**src/rtl/sign_applier_if.sv**
```systemverilog
// sign_applier_if: count/coefficient FIFO read ports and output FIFO write port of sign_applier
interface sign_applier_if #(
  parameter int COEF_W = 12
);
  logic [7:0] count_in;
  logic count_empty;
  logic count_rd;
  logic [COEF_W-1:0] coef_in;
  logic coef_empty;
  logic coef_rd;
  logic coef_out_afull;
  logic [COEF_W-1:0] coef_out;
  logic coef_out_wr;
  modport master (
    output count_in, count_empty, coef_in, coef_empty, coef_out_afull,
    input count_rd, coef_rd, coef_out, coef_out_wr
  );
  modport slave (
    input count_in, count_empty, coef_in, coef_empty, coef_out_afull,
    output count_rd, coef_rd, coef_out, coef_out_wr
  );
endinterface

```
**src/rtl/sign_applier.sv**
```systemverilog
// sign_applier: expands {flip,count} entries over the coefficient stream, inverting the sign of an entry's last coefficient when flip is set (SIGN_APPLIER_STATS_EN enables flip_count)
module sign_applier #(
  parameter int COEF_W = 12,
  parameter int STAT_W = 16
) (
  input  logic clk,
  input  logic rst,
  input  logic clk_en,
  sign_applier_if.slave bus,
  output logic err,
  output logic [STAT_W-1:0] flip_count
);
  typedef enum logic {FETCH, RUN} state_t;
  state_t state_q, state_d;
  logic count_valid_q, count_valid_d, coef_valid_q, coef_valid_d;
  logic flip_q, flip_d, wr_q, wr_d, err_q, err_d;
  logic [6:0] rem_q, rem_d;
  logic [COEF_W-1:0] out_q, out_d;
  logic fetch, nz, advance, last, zero_mag, inv;
  assign fetch = clk_en && state_q == FETCH && count_valid_q;
  assign nz = bus.count_in[6:0] != 7'd0;
  assign advance = clk_en && state_q == RUN && coef_valid_q && !bus.coef_out_afull;
  assign last = rem_q == 7'd1;
  assign zero_mag = bus.coef_in[COEF_W-2:0] == '0;
  assign inv = advance && flip_q && last && !zero_mag;
  assign bus.count_rd = clk_en && !rst && !count_valid_q;
  assign bus.coef_rd = clk_en && !rst && (!coef_valid_q || advance);
  assign bus.coef_out = out_q;
  assign bus.coef_out_wr = wr_q;
  assign err = err_q;
  always_comb begin
    count_valid_d = (count_valid_q && !fetch) || (bus.count_rd && !bus.count_empty);
    coef_valid_d = (coef_valid_q && !advance) || (bus.coef_rd && !bus.coef_empty);
    state_d = (fetch && nz) ? RUN : (advance && last) ? FETCH : state_q;
    rem_d = (fetch && nz) ? bus.count_in[6:0] : advance ? rem_q - 7'd1 : rem_q;
    flip_d = (fetch && nz) ? bus.count_in[7] : flip_q;
    out_d = advance ? {bus.coef_in[COEF_W-1] ^ inv, bus.coef_in[COEF_W-2:0]} : out_q;
    wr_d = advance;
    err_d = err_q || (fetch && !nz) || (advance && flip_q && last && zero_mag);
  end
  always_ff @(posedge clk) begin
    if (rst) begin
      state_q <= FETCH;
      count_valid_q <= 1'b0;
      coef_valid_q <= 1'b0;
      rem_q <= '0;
      flip_q <= 1'b0;
      out_q <= '0;
      wr_q <= 1'b0;
      err_q <= 1'b0;
    end else begin
      state_q <= state_d;
      count_valid_q <= count_valid_d;
      coef_valid_q <= coef_valid_d;
      rem_q <= rem_d;
      flip_q <= flip_d;
      out_q <= out_d;
      wr_q <= wr_d;
      err_q <= err_d;
    end
  end
`ifdef SIGN_APPLIER_STATS_EN
  logic [STAT_W-1:0] flip_count_q, flip_count_d;
  always_comb flip_count_d = (inv && !(&flip_count_q)) ? flip_count_q + 1'b1 : flip_count_q;
  always_ff @(posedge clk) flip_count_q <= rst ? '0 : flip_count_d;
  assign flip_count = flip_count_q;
`else
  assign flip_count = '0;
`endif
endmodule
```
**src/flat_wrapper.sv**
```systemverilog
// flat-port wrapper written by rule: the top's interface ports become plain ports
module sign_applier_flat 
#(
  parameter int COEF_W = 12,
  parameter int STAT_W = 16
)
  (clk, rst, clk_en, err, flip_count, bus_count_in, bus_count_empty, bus_coef_in, bus_coef_empty, bus_coef_out_afull, bus_count_rd, bus_coef_rd, bus_coef_out, bus_coef_out_wr);
  sign_applier_if #(.COEF_W(COEF_W)) bus_i ();
  input  logic clk;
  input  logic rst;
  input  logic clk_en;
  output logic err;
  output logic [STAT_W-1:0] flip_count;
  input wire logic [$bits(bus_i.count_in)-1:0] bus_count_in;
  input wire logic [$bits(bus_i.count_empty)-1:0] bus_count_empty;
  input wire logic [$bits(bus_i.coef_in)-1:0] bus_coef_in;
  input wire logic [$bits(bus_i.coef_empty)-1:0] bus_coef_empty;
  input wire logic [$bits(bus_i.coef_out_afull)-1:0] bus_coef_out_afull;
  output wire logic [$bits(bus_i.count_rd)-1:0] bus_count_rd;
  output wire logic [$bits(bus_i.coef_rd)-1:0] bus_coef_rd;
  output wire logic [$bits(bus_i.coef_out)-1:0] bus_coef_out;
  output wire logic [$bits(bus_i.coef_out_wr)-1:0] bus_coef_out_wr;
  assign bus_i.count_in = bus_count_in;
  assign bus_i.count_empty = bus_count_empty;
  assign bus_i.coef_in = bus_coef_in;
  assign bus_i.coef_empty = bus_coef_empty;
  assign bus_i.coef_out_afull = bus_coef_out_afull;
  assign bus_count_rd = bus_i.count_rd;
  assign bus_coef_rd = bus_i.coef_rd;
  assign bus_coef_out = bus_i.coef_out;
  assign bus_coef_out_wr = bus_i.coef_out_wr;
  sign_applier #(.COEF_W(COEF_W), .STAT_W(STAT_W)) u_core (.clk(clk), .rst(rst), .clk_en(clk_en), .bus(bus_i), .err(err), .flip_count(flip_count));
endmodule
```
**config.mk**
```make
export PLATFORM = asap7
export DESIGN_NAME = sign_applier_flat
export DESIGN_NICKNAME = d
export VERILOG_FILES = /design/src/rtl/sign_applier_if.sv /design/src/rtl/sign_applier.sv /design/src/flat_wrapper.sv
export SDC_FILE = /design/constraint.sdc
export NUM_CORES = 1
export LEC_CHECK = 0
export BUFFER_PORTS_ARGS = -buffer_cell BUFx4_ASAP7_75t_R
export CAP_MARGIN = 25
export CORE_MARGIN = 2
export CORE_UTILIZATION = 50
export CORNER = BC
export DETAILED_ROUTE_END_ITERATION = 6
export PLACE_DENSITY = 0.81
export SYNTH_ARGS = -nofsm -noshare
export SYNTH_HDL_FRONTEND = slang
export SYNTH_SLANG_ARGS = --single-unit
```
**constraint.sdc**
```tcl
# times in ps, capacitances in fF
create_clock -name clk -period 210 [get_ports clk]
set_input_delay 0 -clock clk [delete_from_list [all_inputs] [get_ports clk]]
set_output_delay 0 -clock clk [all_outputs]
set_load 2 [all_outputs]
```
==> load_flow_metrics.sql, run 1 <==
INSERT INTO impl_metrics (metric_group, metric, value, unit) VALUES
('final_layout', 'multi_input_area', '9.64', 'um2'),
('global_routing', 'first_pass_grt_wire_length', '859', 'um'),
('timing', 'achievable-frequency', '4960', 'MHz'),
('cts', 'tritoncts', 'built', ''),
('drt', 'via_per_inst', '5.91', ''),
('place', 'dpl-instance-area', '24.4', 'um2'),
('floorplan', 'floorplan.rows', '22', ''),
('drt', 'drc', '0', ''),
('timing', 'finClkSkew', '3.90', 'ps'),
('synthesis', 'yosys.cell_types.count', '31', ''),
('global_routing', 'vias_in_the_first_global_route', '1701', ''),
('place', 'portBuffers', '41', ''),
('worst_setup_path', 'criticalPathCategory', 'register to output port', ''),
('worst_setup_path', 'arrival', '202', 'ps'),
('place', 'dp_hpwl', '398', 'um'),
('cts', 'h-tree-depth', '1', ''),
('power', 'powerDensity', '14500', 'nW/um2'),
('timing', 'worst_slew_pin_slew', '84.7', 'ps'),
('worst_setup_path', 'crit_path_start_kind', 'register', ''),
('synthesis', 'synth.top_cells.by_area', 'DFFHQNx1_ASAP7_75t_R 36%, OA211x2_ASAP7_75t_R 8.1%, NAND2x1_ASAP7_75t_R 7.4%', ''),
('cts', 'ctsRootBufferMaster', 'BUFx2_ASAP7_75t_R', ''),
('floorplan', 'design.die.area', '107', 'um2'),
('place', 'gp_congestion', '0.535', ''),
('timing', 'fin_crit_sh', '96.0', '%'),
('drt', 'dr_iter_0_viols', '54', ''),
('drt', 'antenna_left', '0', ''),
('power', 'irDropWorstVdd', '6790', 'uV'),
('synthesis', 'synth-main-ff-cell', 'DFFHQNx1_ASAP7_75t_R', ''),
('global_routing', 'all_layer_global_routing_usage', '6.10', '%'),
('synthesis', 'yosys_register_bits', '25', ''),
('floorplan', 'floorplan.initialDensity', '53.9', '%'),
('synthesis', 'yosysMostFrequentCell', 'DFFHQNx1_ASAP7_75t_R', ''),
('synthesis', 'yosysWarningCount', '1', ''),
('cts', 'max-clock-path-buffers', '2', ''),
('synthesis', 'syn-cell-area', '20.0', 'um2'),
('synthesis', 'synth-async-reset-ratio', '0', '%'),
('final_layout', 'fill_cells', '180', ''),
('job', 'maxCapViolCount', '0', ''),
('global_routing', 'grt-ovfl-total', '0', ''),
('final_layout', 'diodes', '0', ''),
('synthesis', 'syn_area_per_cell', '0.119', 'um2'),
('final_layout', 'final_area', '28.1', 'um2'),
('timing', 'relSlewSlack', '73.5', '%'),
('floorplan', 'die_width', '10.3', 'um'),
('worst_setup_path', 'critical_path.endpoint_type', 'output port', ''),
('cts', 'clock_latency', '38', 'ps'),
('hold_path', 'min_path_type', 'primary input to register', ''),
('synthesis', 'post-synth-top-area-fraction', '36.4', '%'),
('timing', 'timing_hold_violations_final', '0', ''),
('timing', 'report.final.slew_viol_count', '0', ''),
('status', 'status', 'finished, final reports clean', ''),
('drt', 'totalWireLength', '525', 'um'),
('synthesis', 'synthCells', '168', ''),
('timing', 'finalHoldWorstSlack', '0.759', 'ps'),
('floorplan', 'design.portCount', '58', ''),
('timing', 'grt_setup_unrepaired', 'no', ''),
('power', 'power.static_leakage', '18.0', 'nW'),
('worst_setup_path', 'worst-path-max-fanout', '6', ''),
('cts', 'clkTransAtPathRegs', '34', 'ps'),
('global_routing', 'grt_max_degree', '24', ''),
('cts', 'cts_buffers', '3', ''),
('drt', 'wl_per_cell', '1.80', 'um'),
('cts', 'post-cts-setup-buffer-count', '0', ''),
('synthesis', 'netlist.top_cell.by_area', 'DFFHQNx1_ASAP7_75t_R', ''),
('final_layout', 'drive_gt1_share', '49.2', '%'),
('drt', 'drt_pass1_iterations', '4', ''),
('final_layout', 'fin_nets', '275', ''),
('synthesis', 'netlist_top_cells_count', '25 x DFFHQNx1_ASAP7_75t_R, 24 x INVx1_ASAP7_75t_R, 20 x BUFx2_ASAP7_75t_R', ''),
('timing', 'period_needed', '202', 'ps'),
('floorplan', 'coreArea', '37.2', 'um2'),
('worst_setup_path', 'timing.critical_path.required', '210', 'ps'),
('timing', 'tns', '0', 'ps'),
('final_layout', 'area_growth_syn_to_layout', '40.2', '%'),
('drt', 'dr_total_vias', '1726', ''),
('floorplan', 'dieHeight', '10.3', 'um'),
('timing', 'final-setup-viol-count', '0', ''),
('final_layout', 'seqCellArea', '7.29', 'um2'),
('synthesis', 'ys_seq_area_share', '36.4', '%'),
('cts', 'cts.sinks', '25', '');
==> power breakdown <==
group | switching, mW | internal (mW)
clock | 0.0591 | 0.0831
combinational | 0.0326 | 0.0457
sequential | 0.00455 | 0.184
total | 0.0963 | 0.313
==> logic make-up (layout without fill, tap and decap cells) <==
group | count (synthesis) | after routing | share of synthesized area (%)
flip-flops | 25 | 25 | 36.4
XOR/XNOR | 3 | 3 | 2.47
other | 1 | 16 | 0.218
AND/OR/NAND/NOR | 51 | 51 | 23.2
buffers and inverters | 49 | 114 | 15.3
AO/OA/AOI/OAI | 39 | 39 | 22.4
==> layout by cell type, fill, tap and decap left out, types with 2 or more instances in the layout <==
master,Yosys,final
INVx1_ASAP7_75t_R,24,24
AND3x1_ASAP7_75t_R,7,7
AND2x2_ASAP7_75t_R,7,7
AO32x1_ASAP7_75t_R,3,3
NOR2x1_ASAP7_75t_R,4,4
TIELOx1_ASAP7_75t_R,1,16
DFFHQNx1_ASAP7_75t_R,25,25
BUFx3_ASAP7_75t_R,1,2
OA21x2_ASAP7_75t_R,5,5
OR4x1_ASAP7_75t_R,7,7
NAND2x1_ASAP7_75t_R,17,17
OR3x1_ASAP7_75t_R,2,2
AND4x1_ASAP7_75t_R,2,2
AOI21x1_ASAP7_75t_R,6,6
BUFx2_ASAP7_75t_R,20,45
OA211x2_ASAP7_75t_R,14,14
AO21x1_ASAP7_75t_R,6,6
BUFx4_ASAP7_75t_R,0,41
OR2x2_ASAP7_75t_R,3,3
==> metrics by stage <==
step	worst slack (ps)	util, %	instances	power, mW
after floorplan	47.7	-	183	0.237
after global placement	40.3	65.6	246	0.254
after detailed placement	38.9	65.6	246	0.255
after CTS	7.83	75.5	292	0.409
after global routing	1.56	75.5	292	0.417
final	8.39	75.5	292	0.409
==> final timing paths <==
kind,from,end,slack [ps],depth (start not counted)
min reg2reg,u_core.bus.coef_out[11]$_SDFFE_PP0P_,u_core.bus.coef_out[11]$_SDFFE_PP0P_,48,2
max,u_core.coef_valid_q$_SDFF_PP0_,bus_coef_rd,8,5
min,clk_en,u_core.rem_q[1]$_SDFFE_PP0P_,0.8,4
max reg2reg,u_core.state_q$_SDFFE_PP0P_,u_core.bus.coef_out[8]$_SDFFE_PP0P_,38,4
==> metal layers <==
metal  track usage (%)  wire length, um  share of wire (%)
M2                12.5              183                 35
M3                12.2              248                 47
M4                2.01               56                 11
M5                2.75               36                6.9
M6                   0                0                  0
M7                   0                0                  0
==> layout make-up <==
| type | instances | share of cell area, % |
|---|---|---|
| Multi-Input combinational cell | 93 | 34.3 |
| Clock buffer | 4 | 2.33 |
| Timing Repair Buffer | 85 | 26.4 |
| Inverter | 25 | 3.99 |
| Tie cell | 16 | 2.49 |
| Sequential cell | 25 | 25.9 |
| Tap cell | 44 | 4.56 |
==> sequential cells by signal, summed over array words and instances, names as in the netlist <==
| register | flops |
|---|---|
| u_core.flip_q | 1 |
| u_core.err | 1 |
| u_core.count_valid_q | 1 |
| u_core.bus.coef_out | 12 |
| u_core.state_q | 1 |
| u_core.rem_q | 7 |
| u_core.bus.coef_out_wr | 1 |
| u_core.coef_valid_q | 1 |
==> worst max-delay path, stage by stage (launching register included) <==
cell and delay (ps):
DFFHQNx1_ASAP7_75t_R 52, NOR2x1_ASAP7_75t_R 15, AND3x1_ASAP7_75t_R 32, BUFx3_ASAP7_75t_R 24, OA211x2_ASAP7_75t_R 21, BUFx4_ASAP7_75t_R 19
==> timing repair <==
item | CTS | global route
hold buffers | 42 | 0
gates resized for setup | 0 | 0
hold endpoints to repair | 24 | 0
(Power assumes the default switching activity.)
==> run 2, diff against run 1 <==
--- a/config.mk
+++ b/config.mk
@@ -5,13 +5,13 @@
 export SDC_FILE = /design/constraint.sdc
 export NUM_CORES = 1
 export LEC_CHECK = 0
-export BUFFER_PORTS_ARGS = -buffer_cell BUFx4_ASAP7_75t_R
 export CAP_MARGIN = 25
 export CORE_MARGIN = 2
-export CORE_UTILIZATION = 50
+export CORE_UTILIZATION = 60
 export CORNER = BC
 export DETAILED_ROUTE_END_ITERATION = 6
-export PLACE_DENSITY = 0.81
+export DONT_BUFFER_PORTS = 1
+export PLACE_DENSITY = 0.78
 export SYNTH_ARGS = -nofsm -noshare
 export SYNTH_HDL_FRONTEND = slang
 export SYNTH_SLANG_ARGS = --single-unit
==> run 2 against run 1 <==
Compared with the run above: combinational power shrank 16%; clock skew grew 0.33 ps; register-to-register slack lost 24 ps; count of clock-buffer cells in the layout is the same; worst setup slack gained 6.1 ps; highest routed layer unchanged.
==> load_flow_metrics.sql, run 2 (synthesis results as in run 1) <==
INSERT INTO impl_metrics (metric_group, metric, value, unit) VALUES
('floorplan', 'design.portCount', '58', ''),
('timing', 'finClkSkew', '4.23', 'ps'),
('global_routing', 'first_pass_grt_wire_length', '870', 'um'),
('floorplan', 'floorplan.rows', '20', ''),
('timing', 'period_needed', '196', 'ps'),
('final_layout', 'largest_register_ffs', '12', ''),
('timing', 'final-setup-viol-count', '0', ''),
('timing', 'fin_crit_sh', '93.1', '%'),
('power', 'power.static_leakage', '17.0', 'nW'),
('worst_setup_path', 'crit_path_start_kind', 'register', ''),
('final_layout', 'most_frequent_standard_cell_in_the_layout_excluding_fill_and_tap_cells', 'BUFx2_ASAP7_75t_R', ''),
('status', 'status', 'finished, final reports clean', ''),
('drt', 'wl_per_cell', '2.00', 'um'),
('global_routing', 'grt_max_degree', '21', ''),
('worst_setup_path', 'timing.critical_path.required', '240', 'ps'),
('cts', 'post-cts-setup-buffer-count', '0', ''),
('place', 'dp_hpwl', '369', 'um'),
('cts', 'h-tree-depth', '1', ''),
('cts', 'clock_latency', '39', 'ps'),
('timing', 'grt_setup_unrepaired', 'no', ''),
('worst_setup_path', 'chain_of_cells_forming_the_critical_path', 'NOR2x1, AND3x1, AND5x1, XNOR2x1, BUFx2, AOI21x1, BUFx2', ''),
('floorplan', 'die_width', '9.78', 'um'),
('worst_setup_path', 'worst_path_max_delay_cell', 'DFFHQNx1_ASAP7_75t_R', ''),
('floorplan', 'design.die.area', '95.6', 'um2'),
('drt', 'antenna_left', '0', ''),
('worst_setup_path', 'critical_path.endpoint_type', 'register', ''),
('drt', 'drt_pass1_iterations', '3', ''),
('drt', 'drc', '0', ''),
('timing', 'worst_slew_pin_slew', '84.7', 'ps'),
('job', 'maxCapViolCount', '0', ''),
('cts', 'ctsRootBufferMaster', 'BUFx2_ASAP7_75t_R', ''),
('cts', 'cts_buffers', '3', ''),
('worst_setup_path', 'critical-path-top-cell-by-count', 'BUFx2_ASAP7_75t_R', ''),
('global_routing', 'vias_in_the_first_global_route', '1743', ''),
('worst_setup_path', 'critical-path-top-delay-family', 'simple AND/OR/NAND/NOR gates', ''),
('worst_setup_path', 'critical_path.reg2reg.startpoint', 'u_core.coef_valid_q$_SDFF_PP0_', ''),
('floorplan', 'dieHeight', '9.78', 'um'),
('cts', 'tritoncts', 'built', ''),
('worst_setup_path', 'setup.worst_path.start', 'u_core.coef_valid_q$_SDFF_PP0_', ''),
('final_layout', 'multi_input_area', '9.64', 'um2'),
('drt', 'dr_iter_0_viols', '16', ''),
('cts', 'clkTransAtPathRegs', '35', 'ps'),
('final_layout', 'area_growth_syn_to_layout', '31.8', '%'),
('worst_setup_path', 'criticalPathCategory', 'register to register', ''),
('cts', 'cts_hold_buf', '76', ''),
('power', 'powerDensity', '15000', 'nW/um2'),
('global_routing', 'all_layer_global_routing_usage', '6.91', '%'),
('cts', 'max-clock-path-buffers', '2', ''),
('power', 'irDropWorstVdd', '15400', 'uV'),
('final_layout', 'diodes', '0', ''),
('floorplan', 'coreArea', '30.9', 'um2'),
('hold_path', 'holdCritStartpoint', 'bus_coef_in[5]', ''),
('timing', 'report.final.slew_viol_count', '0', ''),
('worst_setup_path', 'critical_path_buf_inv_count', '2', ''),
('final_layout', 'fin_nets', '269', ''),
('worst_setup_path', 'max_stage_delay', '52', 'ps'),
('timing', 'relSlewSlack', '73.5', '%'),
('global_routing', 'grt-ovfl-total', '0', ''),
('final_layout', 'layout_common_cells', '80 x BUFx2_ASAP7_75t_R, 25 x DFFHQNx1_ASAP7_75t_R, 24 x INVx1_ASAP7_75t_R', ''),
('final_layout', 'seqCellArea', '7.29', 'um2'),
('place', 'gp_congestion', '0.532', ''),
('hold_path', 'min_path_type', 'primary input to register', ''),
('final_layout', 'postLayoutCoreUtil', '85.5', '%'),
('cts', 'post_cts_resize_count', '0', ''),
('worst_setup_path', 'worst-path-max-fanout', '8', ''),
('drt', 'via_per_inst', '6.58', ''),
('final_layout', 'fill_cells', '113', ''),
('floorplan', 'floorplan.initialDensity', '64.9', '%'),
('power', 'power.total', '0.397', 'mW'),
('timing', 'achievable-frequency', '5110', 'MHz'),
('timing', 'tns', '0', 'ps'),
('place', 'portBuffers', '0', ''),
('cts', 'cts.sinks', '25', ''),
('drt', 'dr_total_vias', '1855', ''),
('worst_setup_path', 'arrival', '226', 'ps'),
('timing', 'timing_hold_violations_final', '0', ''),
('drt', 'totalWireLength', '564', 'um'),
('final_layout', 'drive_gt1_share', '47.9', '%');
[run 2: layout make-up]
class	instances	area share [%]
clock buffers	4	2.48
inverters	25	4.25
multi-input cells	93	36.5
flip-flops and latches	25	27.6
well taps	40	4.42
tie cells	16	2.65
repair buffers	79	22.1
[run 2: path summary, 6_finish.rpt]
kind	to	slack (ps)	depth (start not counted)
setup / recovery	u_core.bus.coef_out[11]$_SDFFE_PP0P_	14	7
hold / removal	u_core.bus.coef_out[5]$_SDFFE_PP0P_	3	4
setup reg to reg	u_core.bus.coef_out[11]$_SDFFE_PP0P_	14	7
hold reg to reg	u_core.rem_q[4]$_SDFFE_PP0P_	57	2
[run 2: layer usage]
layer	vias to the layer above	part of all wire (%)	GRT usage [%]	wire length, um
M7	-	0	0	0
M6	0	0	0	0
M5	0	8.2	3.72	46
M4	41	13	3.16	73
M3	181	47	13.8	264
M2	950	32	13.1	180
M1	683	-	-	-
[run 2: worst reg2reg max path, stage by stage (launching register included)]
cell	delay, ps
DFFHQNx1_ASAP7_75t_R	52
NOR2x1_ASAP7_75t_R	14
AND3x1_ASAP7_75t_R	37
AND5x1_ASAP7_75t_R	39
XNOR2x1_ASAP7_75t_R	9
BUFx2_ASAP7_75t_R	15
AOI21x1_ASAP7_75t_R	8
BUFx2_ASAP7_75t_R	14
[run 2: stage by stage]
step           instances  instance area (um2)  setup slack [ps]  hold WS [ps]
2_1_floorplan        183                 20.7              47.7          3.97
3_3_place_gp         201                 20.1              38.7         -3.93
3_5_place_dp         201                 20.1              38.8         -3.83
4_1_cts              281                 26.3              18.9        0.0799
5_1_grt              282                 26.4              10.3          1.74
6_report             282                 26.4              14.5          2.55
[run 2: report_power, final]
part	total, mW	switching (mW)	internal (mW)
sequential	0.188	0.00460	0.184
clock	0.143	0.0600	0.0831
combinational	0.0659	0.0303	0.0356
total	0.397	0.0948	0.303
==> run 3, diff against run 2 <==
--- a/config.mk
+++ b/config.mk
@@ -7,11 +7,10 @@
 export LEC_CHECK = 0
 export CAP_MARGIN = 25
 export CORE_MARGIN = 2
-export CORE_UTILIZATION = 60
+export CORE_UTILIZATION = 25
 export CORNER = BC
 export DETAILED_ROUTE_END_ITERATION = 6
 export DONT_BUFFER_PORTS = 1
-export PLACE_DENSITY = 0.78
 export SYNTH_ARGS = -nofsm -noshare
 export SYNTH_HDL_FRONTEND = slang
 export SYNTH_SLANG_ARGS = --single-unit
==> run 3 against run 2 <==
Compared with the run above: the flow now finishes with violations (hold timing); non-clock buffer count up 1; first-iteration DRC count up 110%; combinational power about the same; design area up 2.9%; core utilization down 50 points; largest cell class unchanged.
==> load_flow_metrics.sql, run 3 (synthesis results as in run 1) <==
INSERT INTO impl_metrics (metric_group, metric, value, unit) VALUES
('worst_setup_path', 'critical-path-top-cell-by-count', 'BUFx2_ASAP7_75t_R', ''),
('cts', 'cts_hold_buf', '77', ''),
('worst_setup_path', 'worst-path-max-fanout', '6', ''),
('final_layout', 'area_growth_syn_to_layout', '35.6', '%'),
('cts', 'clkTransAtPathRegs', '35', 'ps'),
('timing', 'grt_setup_unrepaired', 'no', ''),
('hold_path', 'min_to', 'u_core.coef_valid_q$_SDFF_PP0_', ''),
('cts', 'cts_buffers', '3', ''),
('worst_setup_path', 'criticalPathCategory', 'register to register', ''),
('worst_setup_path', 'worst_path_max_delay_cell', 'DFFHQNx1_ASAP7_75t_R', ''),
('worst_setup_path', 'arrival', '223', 'ps'),
('drt', 'totalWireLength', '559', 'um'),
('place', 'dp_cells', '225', ''),
('cts', 'max-clock-path-buffers', '2', ''),
('global_routing', 'grt-ovfl-total', '0', ''),
('timing', 'worst_slew_pin_slew', '91.1', 'ps'),
('worst_setup_path', 'worst_case_reg_to_reg_path_depth', '7', ''),
('drt', 'antenna_left', '0', ''),
('power', 'p_switching', '0.0965', 'mW'),
('worst_setup_path', 'r2r-end', 'u_core.bus.coef_out[11]$_SDFFE_PP0P_', ''),
('hold_path', 'min_path_type', 'primary input to register', ''),
('drt', 'drt_pass1_iterations', '4', ''),
('worst_setup_path', 'max_stage_delay', '55', 'ps'),
('power', 'p_sw_share', '24.1', '%'),
('worst_setup_path', 'crit_path_start_kind', 'register', ''),
('worst_setup_path', 'critical_path_cell_count', '7', ''),
('final_layout', 'fin_nets', '270', ''),
('cts', 'post_cts_resize_count', '0', ''),
('cts', 'clock_latency', '39', 'ps'),
('floorplan', 'floorplan.rows', '32', ''),
('job', 'maxCapViolCount', '0', ''),
('timing', 'final-setup-viol-count', '0', ''),
('final_layout', 'drive_gt1_share', '48.1', '%'),
('floorplan', 'design.die.area', '168', 'um2'),
('cts', 'tritoncts', 'built', ''),
('drt', 'drc', '0', ''),
('floorplan', 'coreArea', '76.5', 'um2'),
('power', 'power.static_leakage', '17.0', 'nW'),
('power', 'powerDensity', '14700', 'nW/um2'),
('final_layout', 'final-instance-count-excl-fill', '307', ''),
('power', 'p_comb_share', '16.4', '%'),
('global_routing', 'first_pass_grt_wire_length', '831', 'um'),
('drt', 'dr_total_vias', '1732', ''),
('cts', 'post-cts-setup-buffer-count', '0', ''),
('cts', 'h-tree-depth', '1', ''),
('drt', 'dr_iter_0_viols', '33', ''),
('worst_setup_path', 'critical_path.endpoint_type', 'register', ''),
('floorplan', 'dieHeight', '13.0', 'um'),
('worst_setup_path', 'timing.critical_path.required', '242', 'ps'),
('timing', 'period_needed', '191', 'ps'),
('power', 'cellInternalPower', '0.303', 'mW'),
('drt', 'via_per_inst', '5.64', ''),
('timing', 'timing_hold_violations_final', '1', ''),
('final_layout', 'layout_common_cells', '81 x BUFx2_ASAP7_75t_R, 25 x DFFHQNx1_ASAP7_75t_R, 24 x INVx1_ASAP7_75t_R', ''),
('power', 'clk_network_pwr_share', '36.5', '%'),
('timing', 'relSlewSlack', '71.5', '%'),
('timing', 'final_critical_path_setup_slack', '18.9', 'ps'),
('place', 'place_worst_setup_slack', '39.1', 'ps'),
('final_layout', 'final_area', '27.2', 'um2'),
('worst_setup_path', 'critical_path_buf_inv_count', '2', ''),
('status', 'violations', 'hold timing', ''),
('place', 'dp_hpwl', '381', 'um'),
('worst_setup_path', 'chain_of_cells_forming_the_critical_path', 'AND4x1, AND3x1, AND5x1, XNOR2x1, BUFx2, AOI21x1, BUFx2', ''),
('timing', 'fin_crit_sh', '91.0', '%'),
('place', 'gp_congestion', '0.508', ''),
('global_routing', 'grt_max_degree', '25', ''),
('final_layout', 'diodes', '0', ''),
('timing', 'finClkSkew', '4.08', 'ps'),
('final_layout', 'most_frequent_standard_cell_in_the_layout_excluding_fill_and_tap_cells', 'BUFx2_ASAP7_75t_R', ''),
('timing', 'tns', '0', 'ps'),
('worst_setup_path', 'minimum_setup_slack_among_reg_to_reg_paths', '19', 'ps'),
('cts', 'ctsRootBufferMaster', 'BUFx2_ASAP7_75t_R', ''),
('final_layout', 'largest_register_ffs', '12', ''),
('floorplan', 'die_width', '13.0', 'um'),
('worst_setup_path', 'critical-path-top-delay-family', 'simple AND/OR/NAND/NOR gates', ''),
('hold_path', 'whs_path_depth', '5', ''),
('floorplan', 'floorplan.initialDensity', '26.2', '%'),
('place', 'dpl-instance-area', '20.8', 'um2'),
('power', 'power.total', '0.400', 'mW'),
('hold_path', 'holdCritStartpoint', 'bus_coef_empty', ''),
('timing', 'achievable-frequency', '5230', 'MHz'),
('cts', 'cts.sinks', '25', ''),
('drt', 'wl_per_cell', '1.82', 'um'),
('global_routing', 'vias_in_the_first_global_route', '1598', ''),
('power', 'fraction_of_power_consumed_by_sequential_logic', '47.1', '%'),
('floorplan', 'design.portCount', '58', ''),
('timing', 'report.final.slew_viol_count', '0', ''),
('worst_setup_path', 'critical_path.reg2reg.startpoint', 'u_core.rem_q[2]$_SDFFE_PP0P_', ''),
('global_routing', 'all_layer_global_routing_usage', '3.85', '%'),
('final_layout', 'postLayoutCoreUtil', '35.5', '%'),
('timing', 'finalHoldWorstSlack', '-1.40', 'ps'),
('power', 'irDropWorstVdd', '4230', 'uV'),
('status', 'status', 'finished with violations', ''),
('place', 'portBuffers', '0', '');
==> run 3: area by class of cell <==
cell class,count,area [um2]
repair buffers,80,5.92
multi-input cells,93,9.64
fillers,350,49.3
inverters,25,1.12
flip-flops and latches,25,7.29
well taps,64,1.87
tie cells,16,0.700
clock buffers,4,0.656
==> run 3: tightest hold or removal path, cell delays in order <==
cell and delay, ps:
BUFx2_ASAP7_75t_R 11, OAI22x1_ASAP7_75t_R 5, BUFx2_ASAP7_75t_R 12, AND2x2_ASAP7_75t_R 12, BUFx2_ASAP7_75t_R 12
==> run 3: layer usage <==
| metal | track usage [%] | wire (um) | vias up |
|---|---|---|---|
| M1 | - | - | 684 |
| M2 | 8.41 | 214 | 889 |
| M3 | 7.06 | 234 | 137 |
| M4 | 2.64 | 88 | 22 |
| M5 | 0.756 | 22 | 0 |
| M6 | 0 | 0 | 0 |
| M7 | 0 | 0 | - |
==> run 3: power groups by stage <==
stage	registers (mW)	logic (mW)	clock network, mW
after global routing	0.189	0.0689	0.152
after CTS	0.188	0.0643	0.146
after detailed placement	0.195	0.0360	0
after floorplan	0.194	0.0431	0
after global placement	0.195	0.0361	0
final	0.188	0.0657	0.146
==> run 3: how the worst max path moves through the flow <==
| stage | start | endpoint | slack [ps] |
|---|---|---|---|
| 6_report | u_core.rem_q[2]$_SDFFE_PP0P_ | u_core.bus.coef_out[11]$_SDFFE_PP0P_ | 19 |
| 5_1_grt | u_core.rem_q[2]$_SDFFE_PP0P_ | u_core.bus.coef_out[11]$_SDFFE_PP0P_ | 16 |
| 4_1_cts | u_core.rem_q[2]$_SDFFE_PP0P_ | u_core.bus.coef_out[11]$_SDFFE_PP0P_ | 22 |
| 3_5_place_dp | u_core.rem_q[1]$_SDFFE_PP0P_ | u_core.rem_q[6]$_SDFFE_PP0P_ | 39 |
| 3_3_place_gp | u_core.rem_q[1]$_SDFFE_PP0P_ | u_core.rem_q[6]$_SDFFE_PP0P_ | 38 |
| 2_1_floorplan | u_core.rem_q[1]$_SDFFE_PP0P_ | u_core.rem_q[6]$_SDFFE_PP0P_ | 48 |
